[src/rtl/ssd1331_spi_tx.sv]
`default_nettype none
// ssd1331_spi_tx: MSB-first SPI word transmitter for the SSD1331 panel.
// SCLK follows the clock_divider output, two i_CLK edges late.
module ssd1331_spi_tx #(
  parameter int DATA_W = 8
) (
  input  logic              i_CLK,
  input  logic              i_RST,
  input  logic              i_CLK_DIV,
  output logic              o_DIV_EN,
  input  logic              i_START,
  input  logic [DATA_W-1:0] i_DATA,
  input  logic              i_DC,
  output logic              o_READY,
  output logic              o_DONE,
  output logic              o_SCLK,
  output logic              o_MOSI,
  output logic              o_CS_N,
  output logic              o_DC
);

  localparam int CNT_W = $clog2(DATA_W);
  localparam logic [CNT_W-1:0] LAST = CNT_W'(DATA_W - 1);

  typedef enum logic [1:0] {
    IDLE  = 2'd0,
    SETUP = 2'd1,
    SHIFT = 2'd2,
    HOLD  = 2'd3
  } state_t;

  state_t            state;
  logic              d1;
  logic              d2;
  logic [DATA_W-1:0] sr;
  logic [CNT_W-1:0]  cnt;
  logic              rise;
  logic              fall;

  assign rise     = d1 & ~d2;
  assign fall     = ~d1 & d2;
  assign o_READY  = (state == IDLE);
  assign o_DIV_EN = (state != IDLE);

  always_ff @(posedge i_CLK or negedge i_RST) begin
    if (!i_RST) begin
      state  <= IDLE;
      d1     <= 1'b0;
      d2     <= 1'b0;
      sr     <= '0;
      cnt    <= '0;
      o_DONE <= 1'b0;
      o_SCLK <= 1'b1;
      o_MOSI <= 1'b0;
      o_CS_N <= 1'b1;
      o_DC   <= 1'b0;
    end else begin
      d1     <= i_CLK_DIV;
      d2     <= d1;
      o_DONE <= 1'b0;
      case (state)
        IDLE: begin
          if (i_START) begin
            sr     <= i_DATA;
            o_DC   <= i_DC;
            o_CS_N <= 1'b0;
            o_SCLK <= 1'b1;
            cnt    <= '0;
            state  <= SETUP;
          end
        end
        SETUP: begin
          if (fall) begin
            o_SCLK <= 1'b0;
            o_MOSI <= sr[DATA_W-1];
            state  <= SHIFT;
          end
        end
        SHIFT: begin
          if (rise) begin
            o_SCLK <= 1'b1;
            if (cnt == LAST) begin
              state <= HOLD;
            end
          end else if (fall) begin
            // Next bit comes from the pre-shift word, so MOSI leads the shifted register.
            o_SCLK <= 1'b0;
            sr     <= sr << 1;
            cnt    <= cnt + 1'b1;
            o_MOSI <= sr[DATA_W-2];
          end
        end
        HOLD: begin
          if (fall) begin
            o_CS_N <= 1'b1;
            o_MOSI <= 1'b0;
            o_DONE <= 1'b1;
            state  <= IDLE;
          end
        end
        default: state <= IDLE;
      endcase
    end
  end

endmodule
`default_nettype wire

[config.mk]
export PLATFORM = asap7
export DESIGN_NAME = ssd1331_spi_tx
export DESIGN_NICKNAME = d
export VERILOG_FILES = /design/src/rtl/ssd1331_spi_tx.sv
export SDC_FILE = /design/constraint.sdc
export NUM_CORES = 1
export LEC_CHECK = 0
export BUFFER_PORTS_ARGS = -buffer_cell BUFx4_ASAP7_75t_R
export CAP_MARGIN = 20
export CORE_UTILIZATION = 30
export CORNER = WC
export CTS_BUF_LIST = BUFx4_ASAP7_75t_R
export DETAILED_ROUTE_END_ITERATION = 6
export GPL_ROUTABILITY_DRIVEN = 0
export PLACE_DENSITY = 0.55
export SLEW_MARGIN = 20
export SYNTH_ARGS = -nofsm -noshare
export SYNTH_HDL_FRONTEND = slang
export SYNTH_SLANG_ARGS = --single-unit
[constraint.sdc]
# times in ps, capacitances in fF
create_clock -name i_CLK -period 810 [get_ports i_CLK]
set_clock_uncertainty 15 [all_clocks]
set_input_delay 162 -clock i_CLK [delete_from_list [all_inputs] [get_ports i_CLK]]
set_output_delay 162 -clock i_CLK [all_outputs]
set_load 0.5 [all_outputs]
==> out/summary.log <==
INFO  critical_path  r2r_cells=3
INFO  synth          netlist_area=15.4um^2
INFO  drt            detail_route.first_pass.iterations=4
INFO  drt            routed-via-count=1069
INFO  critical_path  worst-endpoint-required=633ps
INFO  critical_path  chain_of_cells_forming_the_critical_path=NAND2x1 > INVx2 > BUFx4
INFO  clocking       worst_setup_hold_path_clk_slew=35ps
INFO  synth          syn_inst=109
INFO  finish         multiInputGateArea=6.05um^2
INFO  drt            wl_per_cell=1.55um
INFO  clocking       number_of_buffers_on_the_longest_clock_path=2
INFO  floorplanning  initial_utilization=30.9%
INFO  floorplanning  std_cell_rows=26
INFO  placed_design  detailed_place_hpwl=223um
INFO  critical_path  cp_slowest_stage_delay=162ps
INFO  clocking       postCtsResizedCells=0
INFO  clocking       ctsRootBufferMaster=BUFx4
INFO  critical_path  endpoint_kind=output pin
INFO  critical_path  setup.worst_path.class=reg2out
INFO  drt            wirelength_m2=119um
INFO  clocking       tritoncts=done
INFO  finish         final_common_cell=BUFx4
INFO  floorplanning  top_level_ports=20
INFO  critical_path  critPathSlowestCell=DFFASRHQNx1
INFO  global_route   global_route.usage.total=4.58%
INFO  critical_path  r2r_setup_slack=353ps
INFO  critical_path  start_kind=flop
INFO  drt            detailroute.wirelength.m4=12um
INFO  drt            antenna_violating_nets_post_route=0
INFO  drt            drc=0
INFO  finish         antenna_cells_inserted=0
INFO  synth          synth_seq_area_share=49.4%
INFO  global_route   grt_pass1_vias=1042
INFO  global_route   first_pass_grt_wire_length=489um
INFO  drt            drtIter0Drc=16
INFO  floorplanning  die_h=9.15um
INFO  finish         stdcell_count=197
INFO  finish         syn_to_final_growth=25.9%
INFO  worst_hold_path hold_path.startpoint=o_CS_N
INFO  sta            timing_worst_slew_pin_value=192ps
INFO  synth          synth.distinct_cells=28
INFO  critical_path  startpoint_of_the_most_critical_register_to_register_path=state[0]
INFO  synth          yosys_warnings=1
INFO  worst_hold_path hold_class=reg2reg
INFO  flow_run       max_cap_viol_count=0
INFO  critical_path  critical_path_maximum_fanout=13
INFO  critical_path  worstPathArrival=375ps
INFO  drt            route.m3.wl=156um
INFO  placed_design  placedCellCount=193
INFO  finish         highest_count_cells_in_the_layout_ignoring_fill_and_taps=22 x BUFx4, 20 x INVx1, 20 x DFFASRHQNx1, 20 x TIEHIx1, 12 x AO21x1
INFO  sta            min_period_over_period=68.1%
INFO  clocking       cts.hold.buffers_added=0
INFO  worst_hold_path hold_depth=1
INFO  finish         register_area=7.58um^2
INFO  power_and_ir_drop max-vdd-ir-drop=0.000868V
INFO  sta            final_number_of_hold_violating_endpoints=0
INFO  clocking       post_cts.repair.setup_buffers=0
INFO  global_route   largest_net_degree_at_the_start_of_global_routing=21
INFO  placed_design  io_buffers=19
INFO  sta            finalCriticalPeriod=552ps
INFO  sta            grt_setup_unrepaired=no
INFO  finish         drive_gt1_share=27.6%
INFO  worst_hold_path worstHoldEndpoint=o_CS_N
INFO  sta            finalSetupViolCount=0
INFO  floorplanning  die_w=9.15um
INFO  synth          avgSynthCellArea=0.141um^2
INFO  run_status     run_status=finished clean
INFO  sta            fmaxAchievable=1810MHz
INFO  global_route   grt_overflow_total=0
INFO  sta            total_negative_setup_slack=0ps
INFO  finish         nNetsFinal=159
INFO  clocking       number_of_sinks_driven_by_the_clock_tree=20
INFO  floorplanning  core=49.7um^2
INFO  power_and_ir_drop total_leakage_power=168nW
INFO  clocking       worst_skew_pair.late_latency=74ps
INFO  synth          yosys_register_bits=20
INFO  sta            max-slew-margin-rel=40.0%
INFO  finish         fill_cell_instance_count_of_the_final_layout=270
INFO  floorplanning  die-area=83.8um^2
INFO  drt            detail_route.wirelength=305um
INFO  clocking       num_cts_buffers=3
INFO  power_and_ir_drop powerDensity=5710nW/um^2
INFO  critical_path  reg2reg_to=sr[0]
INFO  sta            finalMaxSlewViolations=0
INFO  drt            detail_route.vias_per_cell=5.43
INFO  clocking       cts-htree-levels=1
-- metrics by stage --
step | worst slack [ps] | hold WS, ps | power [mW] | cell area, um^2 | utilization, %
after floorplan | 429 | 65.2 | 0.0894 | 16.2 | -
after global placement | 348 | 69.7 | 0.0978 | 19.0 | 38.2
after detailed placement | 345 | 69.2 | 0.0985 | 19.0 | 38.2
after CTS | 256 | 69.6 | 0.111 | 19.3 | 38.9
after global routing | 247 | 72.3 | 0.115 | 19.3 | 38.9
final | 258 | 69.4 | 0.110 | 19.3 | 38.9
-- cell type report --
type | count | area share, %
Tap cell | 52 | 7.84
Tie cell | 20 | 4.52
Timing Repair Buffer | 19 | 10.0
Clock inverter | 1 | 0.302
Inverter | 22 | 5.20
Multi-Input combinational cell | 60 | 31.3
Clock buffer | 3 | 1.58
Sequential cell | 20 | 39.2
-- layer usage --
| layer | part of all wire (%) | GRT usage, % | vias to the layer above |
|---|---|---|---|
| M1 | - | - | 412 |
| M2 | 39 | 9.43 | 602 |
| M3 | 51 | 9.31 | 40 |
| M4 | 3.9 | 0.958 | 15 |
| M5 | 5.2 | 2.60 | 0 |
| M6 | 0 | 0 | 0 |
| M7 | 0 | 0 | - |
-- synth_stat cells (all sizes together) --
cell        n  area share, %
INV        22            6.6
OAI22       4            3.8
OR3         8            4.6
OA21        6            4.0
AO222       1            1.1
OR2         1           0.57
OAI21       1           0.76
OR4         1           0.66
XNOR2       1            1.0
AO32        1           0.76
TIEHI       1           0.28
AO221       1           0.95
DFFASRHQN  20             49
AO21       13            7.5
AND2        1           0.57
NOR2        5            3.2
AND3       11            6.3
AND4        1           0.76
OA211       1           0.76
NAND2       3            2.1
BUF         6            4.4
-- sequential cells by signal (all words and copies together), names as in the netlist --
name    flops
o_DONE      1
o_CS_N      1
d2          1
sr          8
state       2
cnt         3
o_SCLK      1
d1          1
o_MOSI      1
o_DC        1
-- logic make-up after synthesis --
| kind of cell | count (synthesis) | share of synthesized area [%] |
|---|---|---|
| buffers and inverters | 28 | 10.9 |
| xor gates and xnor gates | 1 | 1.04 |
| and+or+nand+nor | 31 | 18.7 |
| DFF | 20 | 49.4 |
| AOI/OAI and AO/OA | 28 | 19.7 |
| other | 1 | 0.285 |
-- where the power goes --
part	internal [mW]	switching [mW]
logic	0.0291	0.0246
clock network	0.00550	0.00723
registers	0.0353	0.00855
-- how the worst max path moves through the flow --
stage                   from  endpoint  cells after the start
floorplan            i_START     sr[1]                      4
global placement     i_START     sr[0]                      4
detailed placement   i_START     sr[0]                      4
CTS                 state[0]   o_READY                      3
global route        state[0]   o_READY                      3
finish              state[0]   o_READY                      3
-- worst max-delay path, delay by kind of cell (launching register included) --
family	cells	cell delay, ps
flip-flops	1	162
buffers and inverters	2	69
AND/OR/NAND/NOR	1	68
(Power assumes the default switching activity.)
